<file path="config.mk">
export PLATFORM = asap7
export DESIGN_NAME = mem_stage
export DESIGN_NICKNAME = d
export VERILOG_FILES = /design/src/rtl/mem_stage_pkg.sv /design/src/rtl/mem_stage_timeout_ctr.sv /design/src/rtl/mem_stage.sv
export SDC_FILE = /design/constraint.sdc
export NUM_CORES = 1
export LEC_CHECK = 0
export BUFFER_PORTS_ARGS = -buffer_cell BUFx3_ASAP7_75t_R
export CAP_MARGIN = 20
export CORE_ASPECT_RATIO = 1.2
export CORE_MARGIN = 2
export CORE_UTILIZATION = 47
export CORNER = TC
export DETAILED_ROUTE_END_ITERATION = 6
export PLACE_DENSITY = 0.85
export SLEW_MARGIN = 20
export SYNTH_ARGS = -nofsm -noshare
export SYNTH_HDL_FRONTEND = slang
export SYNTH_SLANG_ARGS = --single-unit
</file>
<file path="constraint.sdc">
# times in ps, capacitances in fF
create_clock -name clk -period 230 [get_ports clk]
set_input_delay 34.5 -clock clk [delete_from_list [all_inputs] [get_ports clk]]
set_output_delay 34.5 -clock clk [all_outputs]
set_load 1 [all_outputs]
</file>
<file path="src/rtl/mem_stage_pkg.sv">
// -----------------------------------------------------------------------------
// mem_stage_pkg
//   Shared types and constants for the memory-access pipeline stage.
//   - OP_NOP / OP_LDR / OP_STR : opcodes that the stage decodes specially.
//   - mem_state_t              : access FSM state (IDLE = 0, ACCESS = 1).
//   - wb_bundle_t              : write-back bundle. The MEM/WB register
//                                uses the same type.
//   - is_mem_op()              : true for opcodes that access data memory.
// -----------------------------------------------------------------------------
package mem_stage_pkg;

    localparam logic [4:0] OP_NOP = 5'd0;
    localparam logic [4:0] OP_LDR = 5'd8;
    localparam logic [4:0] OP_STR = 5'd9;

    typedef enum logic [0:0] {
        IDLE   = 1'b0,
        ACCESS = 1'b1
    } mem_state_t;

    typedef struct packed {
        logic [4:0]  op;
        logic [8:0]  rd;
        logic [31:0] data;
        logic        wb_en;
    } wb_bundle_t;

    function automatic logic is_mem_op(input logic [4:0] op);
        return (op == OP_LDR) || (op == OP_STR);
    endfunction

endpackage

</file>
<file path="src/rtl/mem_stage_timeout_ctr.sv">
// -----------------------------------------------------------------------------
// mem_timeout_ctr
//   8-bit cycle counter that bounds how long a memory access may stay
//   outstanding.
//   Ports:
//     clk, rst_n  : clock, synchronous active-low reset
//     clr_i       : force the count to 0 (takes priority over en_i)
//     en_i        : advance the count by one
//     expired_o   : count has reached TIMEOUT-1
// -----------------------------------------------------------------------------
module mem_timeout_ctr #(
    parameter int unsigned TIMEOUT = 16
) (
    input  logic clk,
    input  logic rst_n,
    input  logic clr_i,
    input  logic en_i,
    output logic expired_o
);

    logic [7:0] cnt_q;
    logic [7:0] cnt_d;

    always_comb begin
        cnt_d = cnt_q;
        if (clr_i) begin
            cnt_d = '0;
        end else if (en_i) begin
            cnt_d = cnt_q + 8'd1;
        end
    end

    always_ff @(posedge clk) begin
        if (!rst_n) begin
            cnt_q <= '0;
        end else begin
            cnt_q <= cnt_d;
        end
    end

    assign expired_o = (cnt_q == 8'(TIMEOUT - 1));

endmodule

</file>
<file path="src/rtl/mem_stage.sv">
// -----------------------------------------------------------------------------
// mem_stage
//   Memory-access pipeline stage between EX/MEM and MEM/WB. ALU ops and NOPs
//   pass through with one-cycle latency. LDR/STR are issued to data memory
//   over a req/ack handshake while the upstream pipeline is stalled.
//   Ports:
//     clk, rst_n                     : clock, synchronous active-low reset
//     valid_in, op_in, rd_in,
//     alu_result_in, store_data_in   : EX/MEM bundle (alu result = address)
//     stall_out                      : hold EX/MEM and earlier stages
//     mem_req, mem_we, mem_addr,
//     mem_wdata, mem_ack, mem_rdata  : data-memory handshake
//     valid_out, wb_en_out, op_out,
//     rd_out, wb_data_out            : registered write-back bundle
//     err_out                        : sticky misalignment/timeout flag
// -----------------------------------------------------------------------------
module mem_stage
    import mem_stage_pkg::*;
#(
    parameter int unsigned TIMEOUT = 16
) (
    input  logic        clk,
    input  logic        rst_n,
    input  logic        valid_in,
    input  logic [4:0]  op_in,
    input  logic [8:0]  rd_in,
    input  logic [31:0] alu_result_in,
    input  logic [31:0] store_data_in,
    output logic        stall_out,
    output logic        mem_req,
    output logic        mem_we,
    output logic [31:0] mem_addr,
    output logic [31:0] mem_wdata,
    input  logic        mem_ack,
    input  logic [31:0] mem_rdata,
    output logic        valid_out,
    output logic        wb_en_out,
    output logic [4:0]  op_out,
    output logic [8:0]  rd_out,
    output logic [31:0] wb_data_out,
    output logic        err_out
);

    mem_state_t  state_q;
    wb_bundle_t  wb_q;
    logic        valid_q;
    logic        err_q;

    // Access latches: held stable for the whole ACCESS state.
    logic [4:0]  op_q;
    logic [8:0]  rd_q;
    logic [31:0] addr_q;
    logic [31:0] wdata_q;

    logic        in_access;
    logic        expired;

    assign in_access = (state_q == ACCESS);

    // The counter is cleared whenever the access ends (ack or expiry) and
    // while idle, so each new access starts counting from zero.
    mem_timeout_ctr #(
        .TIMEOUT (TIMEOUT)
    ) u_timeout_ctr (
        .clk       (clk),
        .rst_n     (rst_n),
        .clr_i     (!in_access || mem_ack || expired),
        .en_i      (in_access),
        .expired_o (expired)
    );

    always_ff @(posedge clk) begin
        if (!rst_n) begin
            state_q <= IDLE;
            wb_q    <= '0;
            valid_q <= 1'b0;
            err_q   <= 1'b0;
            op_q    <= '0;
            rd_q    <= '0;
            addr_q  <= '0;
            wdata_q <= '0;
        end else begin
            unique case (state_q)
                IDLE: begin
                    valid_q <= 1'b0;
                    if (valid_in) begin
                        if (is_mem_op(op_in)) begin
                            if (alu_result_in[1:0] != 2'b00) begin
                                // Misaligned: drop the op as a bubble, no request.
                                err_q <= 1'b1;
                            end else begin
                                op_q    <= op_in;
                                rd_q    <= rd_in;
                                addr_q  <= alu_result_in;
                                wdata_q <= store_data_in;
                                state_q <= ACCESS;
                            end
                        end else begin
                            wb_q <= '{op:    op_in,
                                      rd:    rd_in,
                                      data:  alu_result_in,
                                      wb_en: (op_in != OP_NOP)};
                            valid_q <= 1'b1;
                        end
                    end
                end
                ACCESS: begin
                    if (mem_ack) begin
                        wb_q <= '{op:    op_q,
                                  rd:    rd_q,
                                  data:  (op_q == OP_LDR) ? mem_rdata : addr_q,
                                  wb_en: (op_q == OP_LDR)};
                        valid_q <= 1'b1;
                        state_q <= IDLE;
                    end else if (expired) begin
                        err_q   <= 1'b1;
                        valid_q <= 1'b0;
                        state_q <= IDLE;
                    end
                end
                default: state_q <= IDLE;
            endcase
        end
    end

    assign stall_out   = in_access;
    assign mem_req     = in_access;
    assign mem_we      = in_access && (op_q == OP_STR);
    assign mem_addr    = addr_q;
    assign mem_wdata   = wdata_q;

    assign valid_out   = valid_q;
    assign wb_en_out   = wb_q.wb_en;
    assign op_out      = wb_q.op;
    assign rd_out      = wb_q.rd;
    assign wb_data_out = wb_q.data;
    assign err_out     = err_q;

endmodule

</file>
; ---- After elaboration in Yosys (flattened, before gate mapping)
; Index checks and enable logic that the tools add are counted.
; Widths: inputs -> output; s select.
[word_totals]
register_bits = 136
wordCells = 62
inputBits = 114
out_inout_bits = 116
[op_classes]
n_reduce_logical = 11
mux = 22
add_sub_neg = 1
n_bitwise = 3
n_eq_ne = 13
[ops]
columns = operator, n
row1 = $mux 47, 3
row2 = $pmux 47 s2, 1
row3 = $mux 32, 1
row4 = $eq 5x4->1 const B, 4
row5 = $mux 1, 14
row6 = $ne 2x2->1 const B, 6
row7 = $add 8x1->8 const B, 1
row8 = $eq 8x4->1 const B, 1
row9 = $pmux 1 s2, 3
row10 = $reduce_and 5->1, 1
row11 = $reduce_bool 5->1, 1
row12 = $reduce_and 4->1, 1
row13 = $logic_or 1x1->1, 3
row14 = $ne 3x2->1 const B, 1
row15 = $not 1->1, 3
row16 = $reduce_and 3->1, 1
row17 = $ne 2x1->1 const B, 1
row18 = $reduce_bool 2->1, 1
row19 = $reduce_or 2->1, 1
row20 = $logic_and 1x1->1, 1
row21 = $logic_not 1->1, 1

; ---- Depth between registers and ports, before layout
; Gate-level depths: netlist of run 1.
[logic_depth]
depth_word = 5
mapped_depth = 7

; ---- Hierarchy
; From an unflattened synthesis of run 1, not the netlist that was laid out.
[hier_totals]
hier_cells = 767
hier_area_um2 = 95.951
[modules_own_cells]
columns = module, seq_area_each_um2, cells_each, instances, area_per_inst_um2
row1 = mem_stage, 37.325, 729, 1, 90.863
row2 = mem_timeout_ctr, 2.333, 38, 1, 5.088

; ---- Least setup slack after synthesis of run 1
; No wires, ideal clock.
[synth_timing]
kind = reg-to-reg
start = register state_q (netlist: mem_req)
end = register op_q[0]
stages_incl_launch_ff = 7
path_slack_ps = -10.3
n_path_buf = 3
required_time_ps = 211.6
setup_time_ps = 18.4
t_arrival_ps = 221.9
path_cell_list = DFFHQNx1 BUFx6f AND5x1 AND3x1 BUFx2 BUFx2 AO22x2
[synth_between]
elab_chain_cells = 2
[synth_lines]
columns = element, line
row1 = start: declaration, mem_stage.sv:44  ; mem_state_t state_q;
row2 = start signal: assignment, mem_stage.sv:74  ; state_q <= IDLE;
row3 = start signal: assignment, mem_stage.sv:96  ; state_q <= ACCESS;
row4 = start signal: assignment, mem_stage.sv:114  ; state_q <= IDLE;
row5 = $not 1->1 (no line), --
row6 = $reduce_and 4->1 (no line), --
row7 = end signal: assignment, mem_stage.sv:92  ; op_q <= op_in;
row8 = end: declaration, mem_stage.sv:50  ; logic [4:0] op_q;
; Every way passes these cells.
; A chain may end at the register's enable or synchronous reset.

; ---- Worst setup path in the final report of run 1
[layout_timing]
start = register state_q (netlist: mem_req)
end = output mem_we
[layout_between]
elab_chain_cells = 1
[layout_lines]
columns = element, line
row1 = $logic_and 1x1->1, mem_stage.sv:128  ; assign mem_we = in_access && (op_q == OP_STR);
row2 = end: declaration, mem_stage.sv:31  ; output logic mem_we,
; Every way passes these cells.

==> flow_metrics.py, run 1 <==
metrics = {
    "cells_and_area": {
        "n_fill_cell": 748,
        "drive_gt1_share_pct": 61.0,
        "n_antenna_cell": 0,
        "multiInputGateArea_um2": 37.5,
        "area_growth_pct": 51.2,
        "layout.area.seq_um2": 39.7,
        "final_nets": 1175,
        "utilization_pct": 73.6,
    },
    "synth": {
        "syn_nets": 758,
        "syn_area_um2": 87.7,
        "yosys.cell_count.top_type": "DFFHQNx1",
        "synth.largest_area_cell": "DFFHQNx1",
        "synth-seq-cells": 136,
        "async_reset_ff_share_pct": 0,
        "synth_top_area_share_pct": 45.2,
        "ys_seq_area_share_pct": 45.2,
        "ys_warn_count": 1,
        "synth.avg_cell_area_um2": 0.136,
        "synth_common_cells": "DFFHQNx1 (136), INVx1 (129), AO22x2 (70)",
        "netlist_top_cells_area": "DFFHQNx1 (45%), AO22x2 (12%), INVx1 (6.4%)",
        "synthFlopType": "DFFHQNx1",
        "synth_cell_types": 29,
        "syn_inst": 644,
    },
    "worst_setup_path": {
        "path_max_fanout": 5,
        "worst_ep_required_time_ps": 196,
        "crit_path_end_kind": "output pin",
        "crit_path_start_kind": "flop",
        "r2r_end": "wb_data_out[30]$_SDFFE_PN0P_",
        "crit_chain": "BUFx6f -> INVx5 -> BUFx12f -> AND4x1 -> BUFx3",
        "path_buf_inv": 4,
        "r2r_slack_ps": -43,
        "slowest_delay_ps": 57,
        "slowest_stage": "DFFHQNx1",
        "critPathTopFamily": "buffers and inverters",
        "crit_start": "mem_req$_SDFF_PN0_",
        "path_class": "flop to output pin",
        "arrival_ps": 244,
        "rr_startpoint": "mem_req$_SDFF_PN0_",
        "crit_cells": 5,
        "reg2reg_depth": 8,
    },
    "floorplanning": {
        "design.die.area_um2": 312,
        "initial_core_util_pct": 48.7,
        "num_rows": 54,
        "io-pin-count": 230,
        "coreArea_um2": 180,
        "die_h_um": 19.0,
        "die_w_um": 16.5,
    },
    "detailed_routing": {
        "detail-route-antenna-nets": 0,
        "wl_m4_um": 359,
        "drt-total-wl_mm": 2.93,
        "drt_iter0_markers": 228,
        "dr.pass1.iters": 4,
        "routedWlPerCell_um": 2.48,
        "routed-via-count": 8476,
        "drc": 0,
        "wl_m3_mm": 1.47,
        "wl_m2_um": 874,
        "vias_per_cell": 7.17,
    },
    "power_and_ir_drop": {
        "power.total_uw": 1800,
        "p_leak_uw": 0.144,
        "ir_worst_vdd_mv": 6.46,
        "power.density_mw_per_mm2": 13600,
    },
    "sta": {
        "fin_crit_sh_pct": 121,
        "skew_ps": 4.93,
        "rsz0062_at_grt": "true",
        "finalMaxSlewViolations": 0,
        "period_needed_ps": 278,
        "worst_slack_ps": -48.3,
        "finalHoldViolCount": 0,
        "tightest_slew_ps": 96.8,
        "setup_viol": 130,
        "max_freq_mhz": 3590,
        "slew_headroom_pct": 69.8,
        "hold_ws_ps": 3.76,
    },
    "clock_tree": {
        "clockRootBuffer": "BUFx4",
        "ctsHtreeMaxLevel": 4,
        "clockBufferDepth": 2,
        "clk_pin_slew_ps": 15,
        "cts_tree": "built",
        "clkSinkCount": 136,
        "cts_buffers": 17,
        "clk_latency_ps": 84,
    },
    "min_path": {
        "min_path_cells": 4,
        "min_to": "mem_wdata[5]$_SDFFE_PN0P_",
        "hold_class": "input pin to flop",
        "min_from": "store_data_in[5]",
    },
    "outcome": {
        "violations": "setup timing",
        "status": "finished with violations",
    },
    "job": {
        "drv_cap": 0,
    },
    "grt": {
        "grt.total_usage_pct": 10.8,
        "gr-total-overflow": 0,
        "grt_pass1_wl_mm": 4.26,
        "grt_pass1_vias": 7639,
        "grt_start_max_net_pins": 70,
    },
    "placed_design": {
        "dpl.hpwl_mm": 1.88,
        "portBuffers": 229,
        "gp_congestion": 0.586,
    },
}
-- registers in the layout (all words and copies together), names as in the netlist --
| signal | flops |
|---|---|
| mem_addr | 32 |
| mem_wdata | 32 |
| rd_q | 9 |
| op_q | 5 |
| op_out | 5 |
| wb_data_out | 32 |
| wb_en_out | 1 |
| rd_out | 9 |
| err_out | 1 |
| u_timeout_ctr.cnt_q | 8 |
| valid_out | 1 |
| mem_req | 1 |
-- cells by family after synthesis --
group                  synth area share, %
AO/OA/AOI/OAI                         30.6
XOR/XNOR                             0.183
AND/OR/NAND/NOR                       11.5
buffers and inverters                 12.5
flip-flops                            45.2
-- per-layer routing --
metal | GRT usage (%) | vias to the layer above | share of wire (%)
M7 | 0 | - | 0
M6 | 0 | 0 | 0
M5 | 5.18 | 2 | 7.7
M4 | 3.75 | 204 | 12
M3 | 22.7 | 749 | 50
M2 | 20.7 | 4408 | 30
M1 | - | 3113 | -
-- layout make-up --
cell class / instances / area share [%]
clock buffer: 28 / 4.50
clock inverter: 4 / 0.275
inverter: 130 / 4.34
multi-input combinational: 317 / 28.3
sequential: 136 / 29.9
tap: 108 / 2.37
timing repair buffer: 459 / 30.3
-- what timing repair did --
| item | CTS | global route |
|---|---|---|
| hold buffers | 149 | 15 |
| pin swaps | 0 | 1 |
| gates resized for setup | 29 | 12 |
| endpoints found under the setup margin | 126 | 132 |
| setup buffers | 8 | 5 |
| hold endpoints to repair | 93 | 15 |
| gates cloned | 3 | 3 |
-- layout by cell type (no fill, tap or decap), types with 2 or more instances in the layout --
cell type	n
AND3x4	2
INVx5	2
BUFx4	2
OA211x2	45
OA21x2	18
DFFHQNx1	136
BUFx4f	7
AND2x4	2
OR4x1	2
INVx3	2
BUFx2	164
AO22x1	2
BUFx3	262
NAND2x1	23
BUFx12f	5
NOR2x1	6
AO32x1	33
BUFx6f	23
OR3x1	4
AND2x2	17
AO22x2	70
BUFx24	3
INVx1	128
OR2x2	4
AO221x1	32
OR5x1	3
AND3x1	42
OAI21x1	3
BUFx10	21
-- worst reg2reg max path, delay by kind of cell (launching register included) --
kind	cells	stage delay, ps
compound gates	3	90
buf+inv	4	103
flops	1	57
simple gates	1	16
-- through the flow --
step / worst slack, ps / TNS, ps / std cells / area, µm²
global route: -57.2 / -5130 / 1182 / 133
CTS: -49.8 / -3783 / 1160 / 130
global placement: -21.0 / -1134 / 968 / 111
finish: -48.3 / -4520 / 1182 / 133
floorplan: -8.16 / -14.9 / 644 / 88.0
detailed placement: -23.3 / -1483 / 968 / 111
-- power by group --
group,total [µW],switching (µW),internal (µW)
combinational,231,89.0,142
clock,839,292,546
sequential,729,4.97,724
total,1800,386,1410
-- worst max-delay path by stage --
stage / end / slack [ps]
after CTS: mem_we / -50
after detailed placement: u_timeout_ctr.cnt_q[6]$_SDFFE_PP0P_ / -23
after floorplan: u_timeout_ctr.cnt_q[6]$_SDFFE_PP0P_ / -8
after global placement: u_timeout_ctr.cnt_q[6]$_SDFFE_PP0P_ / -21
after global routing: mem_we / -57
final: mem_we / -48
(Power assumes the default switching activity.)
==> run 2: changes to the inputs <==
--- a/config.mk
+++ b/config.mk
@@ -5,13 +5,13 @@
 export SDC_FILE = /design/constraint.sdc
 export NUM_CORES = 1
 export LEC_CHECK = 0
-export BUFFER_PORTS_ARGS = -buffer_cell BUFx3_ASAP7_75t_R
 export CAP_MARGIN = 20
 export CORE_ASPECT_RATIO = 1.2
 export CORE_MARGIN = 2
-export CORE_UTILIZATION = 47
+export CORE_UTILIZATION = 57
 export CORNER = TC
 export DETAILED_ROUTE_END_ITERATION = 6
+export DONT_BUFFER_PORTS = 1
 export PLACE_DENSITY = 0.85
 export SLEW_MARGIN = 20
 export SYNTH_ARGS = -nofsm -noshare
==> flow_metrics.py, run 2 (synthesis results as in run 1) <==
metrics = {
    "sta": {
        "skew_ps": 7.10,
        "rsz0062_at_grt": "true",
        "max_freq_mhz": 3470,
        "finalMaxSlewViolations": 0,
        "finalHoldViolCount": 0,
        "worst_slack_ps": -57.8,
        "setup_viol": 131,
        "tightest_slew_ps": 83.3,
        "slew_headroom_pct": 74.0,
        "fin_crit_sh_pct": 125,
        "period_needed_ps": 288,
    },
    "clock_tree": {
        "clk_pin_slew_ps": 16,
        "clockBufferDepth": 2,
        "clk_latency_ps": 86,
        "clockRootBuffer": "BUFx4",
        "clkSinkCount": 136,
        "cts_buffers": 17,
        "ctsHtreeMaxLevel": 4,
        "cts_tree": "built",
    },
    "power_and_ir_drop": {
        "power.density_mw_per_mm2": 13900,
        "p_leak_uw": 0.132,
        "ir_worst_vdd_mv": 8.89,
    },
    "cells_and_area": {
        "area_growth_pct": 44.1,
        "layout_commonest_cell": "BUFx2",
        "n_antenna_cell": 0,
        "final_cell_mix": "BUFx2 (277), DFFHQNx1 (136), INVx1 (128)",
        "drive_gt1_share_pct": 57.6,
        "n_fill_cell": 452,
        "final_nets": 1080,
        "final_cells": 1077,
    },
    "floorplanning": {
        "die_w_um": 15.3,
        "die_h_um": 17.6,
        "num_rows": 49,
        "io-pin-count": 230,
        "design.die.area_um2": 270,
        "initial_core_util_pct": 59.0,
        "coreArea_um2": 149,
    },
    "grt": {
        "grt_pass1_vias": 7413,
        "grt.total_usage_pct": 13.6,
        "grt_start_max_net_pins": 83,
        "gr-total-overflow": 0,
        "grt_pass1_wl_mm": 4.48,
    },
    "detailed_routing": {
        "drt_iter0_markers": 417,
        "drt-total-wl_mm": 3.58,
        "wl_m3_mm": 1.74,
        "vias_per_cell": 8.16,
        "detail-route-antenna-nets": 0,
        "wl_m4_um": 564,
        "dr.pass1.iters": 4,
        "routed-via-count": 8793,
        "drc": 0,
        "routedWlPerCell_um": 3.33,
        "wl_m2_um": 872,
    },
    "outcome": {
        "status": "finished with violations",
        "violations": "setup timing",
    },
    "worst_setup_path": {
        "path_buf_inv": 1,
        "crit_path_end_kind": "output pin",
        "worst_ep_required_time_ps": 196,
        "slowest_stage": "DFFHQNx1",
        "critPathTopFamily": "flip-flops",
        "crit_chain": "BUFx6f -> AND4x1",
        "slowest_delay_ps": 64,
        "arrival_ps": 253,
        "path_max_fanout": 33,
        "crit_path_start_kind": "flop",
        "path_class": "flop to output pin",
    },
    "placed_design": {
        "placed_cells": 719,
        "dpl.hpwl_mm": 1.78,
        "post-place-ws_ps": -19.0,
        "portBuffers": 0,
        "gp_congestion": 0.587,
    },
    "job": {
        "drv_cap": 0,
    },
    "min_path": {
        "hold_class": "input pin to flop",
    },
}
-- run 2: changes by cell type in the layout (fill, tap and decap cells not counted), sizes merged --
cell  before  now
BUF      487  385
INV      134  140
AND2      19   20
-- run 2: area by class of cell --
type / count / area, µm² / share of cell area, %
sequential: 136 / 39.7 / 31.4
multi-input combinational: 318 / 38.7 / 30.6
timing repair buffer: 363 / 33.6 / 26.6
inverter: 130 / 5.77 / 4.57
clock buffer: 22 / 4.96 / 3.92
tap: 98 / 2.86 / 2.26
clock inverter: 10 / 0.919 / 0.727
-- run 2: layer usage --
metal	GRT usage (%)	vias up	share of wire, %
M7	0	-	0.17
M6	0	4	0.056
M5	7.60	4	11
M4	5.76	329	16
M3	29.0	1147	49
M2	24.2	4385	24
M1	-	2924	-
-- run 2: worst min-delay path, delay by kind of cell --
kind	cells	cell delay, ps
and+or+nand+nor	1	25
buffers and inverters	1	21
AOI/OAI and AO/OA	1	20
-- run 2: path summary, 6_finish.rpt --
path | to | start | slack [ps] | cells after the start
worst max-delay path | mem_we | op_q[4]$_SDFFE_PN0P_ | -58 | 2
worst min-delay path | mem_addr[9]$_SDFFE_PN0P_ | rst_n | 0.5 | 3
worst max register to register | wb_data_out[27]$_SDFFE_PN0P_ | mem_req$_SDFF_PN0_ | -53 | 8
worst min register to register | op_q[3]$_SDFFE_PN0P_ | op_q[3]$_SDFFE_PN0P_ | 65 | 1
-- run 2: metrics by stage --
stage | util, % | setup TNS [ps] | total power [µW] | cell area (µm²) | hold WS [ps]
floorplan | - | -14.9 | 838 | 88.0 | 41.1
global placement | 60.3 | -1064 | 840 | 89.7 | 41.2
detailed placement | 60.3 | -1493 | 842 | 89.7 | 41.4
CTS | 77.6 | -3033 | 1700 | 115 | -31.9
global route | 85.1 | -5000 | 1780 | 126 | -2.58
finish | 85.1 | -4743 | 1760 | 126 | 0.519
-- run 2: timing repair --
action,in CTS,in global routing
setup buffers,20,9
setup endpoints to repair,126,134
gates resized for setup,97,27
hold buffers,160,118
cloned,22,2
pin swaps,50,30
hold endpoints to repair,136,85
-- run 2: power breakdown --
group          total [µW]  switching (µW)  leakage (µW)  internal (µW)
sequential            728            5.84        0.0301            722
combinational         229            97.1        0.0936            132
clock                 801             322       0.00865            479
==> run 3: changes to the inputs <==
--- a/config.mk
+++ b/config.mk
@@ -8,11 +8,13 @@
 export CAP_MARGIN = 20
 export CORE_ASPECT_RATIO = 1.2
 export CORE_MARGIN = 2
-export CORE_UTILIZATION = 57
+export CORE_UTILIZATION = 59
 export CORNER = TC
+export CTS_BUF_LIST = BUFx8_ASAP7_75t_R
 export DETAILED_ROUTE_END_ITERATION = 6
 export DONT_BUFFER_PORTS = 1
-export PLACE_DENSITY = 0.85
+export PLACE_DENSITY = 0.87
+export RECOVER_POWER = 100
 export SLEW_MARGIN = 20
 export SYNTH_ARGS = -nofsm -noshare
 export SYNTH_HDL_FRONTEND = slang
==> flow_metrics.py, run 3 (synthesis results as in run 1) <==
metrics = {
    "outcome": {
        "status": "finished with violations",
        "violations": "hold timing, setup timing",
    },
    "floorplanning": {
        "num_rows": 48,
        "die_h_um": 17.4,
        "initial_core_util_pct": 61.1,
        "io-pin-count": 230,
        "coreArea_um2": 143,
        "die_w_um": 15.1,
        "design.die.area_um2": 263,
    },
    "grt": {
        "grt_pass1_wl_mm": 4.16,
        "grt_pass1_vias": 7075,
        "grt_start_max_net_pins": 94,
        "grt_use_m4_pct": 7.48,
        "gr-total-overflow": 0,
        "grt.total_usage_pct": 12.8,
        "top_usage_layer": "M3",
        "gr-usage-m2_pct": 21.6,
        "grtUsagem3_pct": 26.0,
    },
    "cells_and_area": {
        "layout_commonest_cell": "BUFx2",
        "area_growth_pct": 28.0,
        "drive_gt1_share_pct": 50.4,
        "final_cell_mix": "BUFx2 (149), DFFHQNx1 (136), INVx1 (130)",
        "final_nets": 940,
        "n_antenna_cell": 0,
        "final_cells": 934,
    },
    "min_path": {
        "hold_class": "input pin to flop",
    },
    "sta": {
        "fin_crit_sh_pct": 120,
        "period_needed_ps": 276,
        "tightest_slew_ps": 84.2,
        "slew_headroom_pct": 73.7,
        "finalHoldViolCount": 35,
        "skew_ps": 4.29,
        "hold_ws_ps": -12.6,
        "worst_slack_ps": -45.6,
        "max_freq_mhz": 3630,
        "setup_viol": 128,
        "rsz0062_at_grt": "true",
        "finalMaxSlewViolations": 0,
    },
    "detailed_routing": {
        "drc": 0,
        "detail-route-antenna-nets": 0,
        "vias_per_cell": 8.32,
        "drt_iter0_markers": 289,
        "routed-via-count": 7773,
        "dr.pass1.iters": 4,
        "routedWlPerCell_um": 3.21,
        "drt-total-wl_mm": 3.00,
    },
    "clock_tree": {
        "ctsHoldBuffers": 149,
        "clockRootBuffer": "BUFx8",
        "cts_buffers": 17,
        "cts_tree": "built",
        "clk_latency_ps": 63,
        "clk_pin_slew_ps": 17,
        "ctsHtreeMaxLevel": 4,
        "clockBufferDepth": 2,
        "clkSinkCount": 136,
    },
    "placed_design": {
        "portBuffers": 0,
        "gp_congestion": 0.567,
        "dpl.hpwl_mm": 1.73,
        "placed_cells": 713,
    },
    "worst_setup_path": {
        "arrival_ps": 331,
        "crit_path_start_kind": "flop",
        "slowest_delay_ps": 56,
        "path_max_fanout": 7,
        "path_class": "flop to flop",
        "critPathTopFamily": "buffers and inverters",
        "slowest_stage": "DFFHQNx1",
        "worst_ep_required_time_ps": 286,
        "r2r_slack_ps": -46,
        "crit_chain": "BUFx3 -> BUFx6f -> AND2x4 -> AOI221x1 -> BUFx6f -> BUFx12f -> OA211x2 -> AO32x1",
        "path_buf_inv": 4,
        "crit_path_end_kind": "flop",
        "cp_common_cell": "BUFx6f",
    },
    "power_and_ir_drop": {
        "ir_worst_vdd_mv": 8.46,
        "power.density_mw_per_mm2": 13300,
        "p_leak_uw": 0.114,
    },
    "job": {
        "drv_cap": 0,
    },
}
-- run 3: worst reg2reg max path, stage delays in order (launching register included) --
cell and delay [ps]:
DFFHQNx1 56, BUFx3 24, BUFx6f 20, AND2x4 20
AOI221x1 25, BUFx6f 32, BUFx12f 20, OA211x2 39
AO32x1 33
-- run 3: timing repair --
action,4_1_cts,5_1_grt
gates resized for setup,57,42
setup endpoints to repair,127,136
pin swaps,5,19
setup buffers,11,10
endpoints found under the hold margin,127,42
cloned,15,11
-- run 3: where the power goes --
part / internal (µW) / switching [µW]
logic: 94.0 / 67.9
registers: 723 / 5.18
clock network: 334 / 266
total: 1150 / 339
-- run 3: metal layers --
| metal | up-vias | routed length (µm) |
|---|---|---|
| M3 | 984 | 1440 |
| M2 | 3901 | 707 |
| M6 | 2 | 0 |
| M7 | - | 4 |
| M1 | 2644 | - |
| M4 | 238 | 540 |
| M5 | 4 | 299 |
-- run 3: per-stage QoR --
stage | util, % | setup slack, ps | total power (µW) | setup TNS, ps | area (µm²)
after floorplan | - | -8.16 | 838 | -14.9 | 88.0
after global placement | 62.1 | -19.2 | 838 | -1424 | 89.1
after detailed placement | 62.1 | -26.5 | 840 | -1841 | 89.1
after CTS | 76.3 | -30.2 | 1480 | -2641 | 110
after global routing | 78.3 | -50.8 | 1510 | -4211 | 112
final | 78.3 | -45.6 | 1490 | -3683 | 112
-- run 3: final cells by class --
cell class | count | area [µm²]
tap | 96 | 2.80
sequential | 136 | 39.7
inverter | 130 | 5.76
clock inverter | 9 | 0.598
multi-input combinational | 319 | 38.0
clock buffer | 22 | 3.85
timing repair buffer | 222 | 21.6
fill | 541 | 31.2
-- run 3: final timing paths --
path | startpoint | endpoint | cells past startpoint
max | mem_req$_SDFF_PN0_ | wb_data_out[28]$_SDFFE_PN0P_ | 8
min | rst_n | wb_data_out[5]$_SDFFE_PN0P_ | 1
max reg2reg | mem_req$_SDFF_PN0_ | wb_data_out[28]$_SDFFE_PN0P_ | 8
min reg2reg | op_q[3]$_SDFFE_PN0P_ | op_q[3]$_SDFFE_PN0P_ | 1
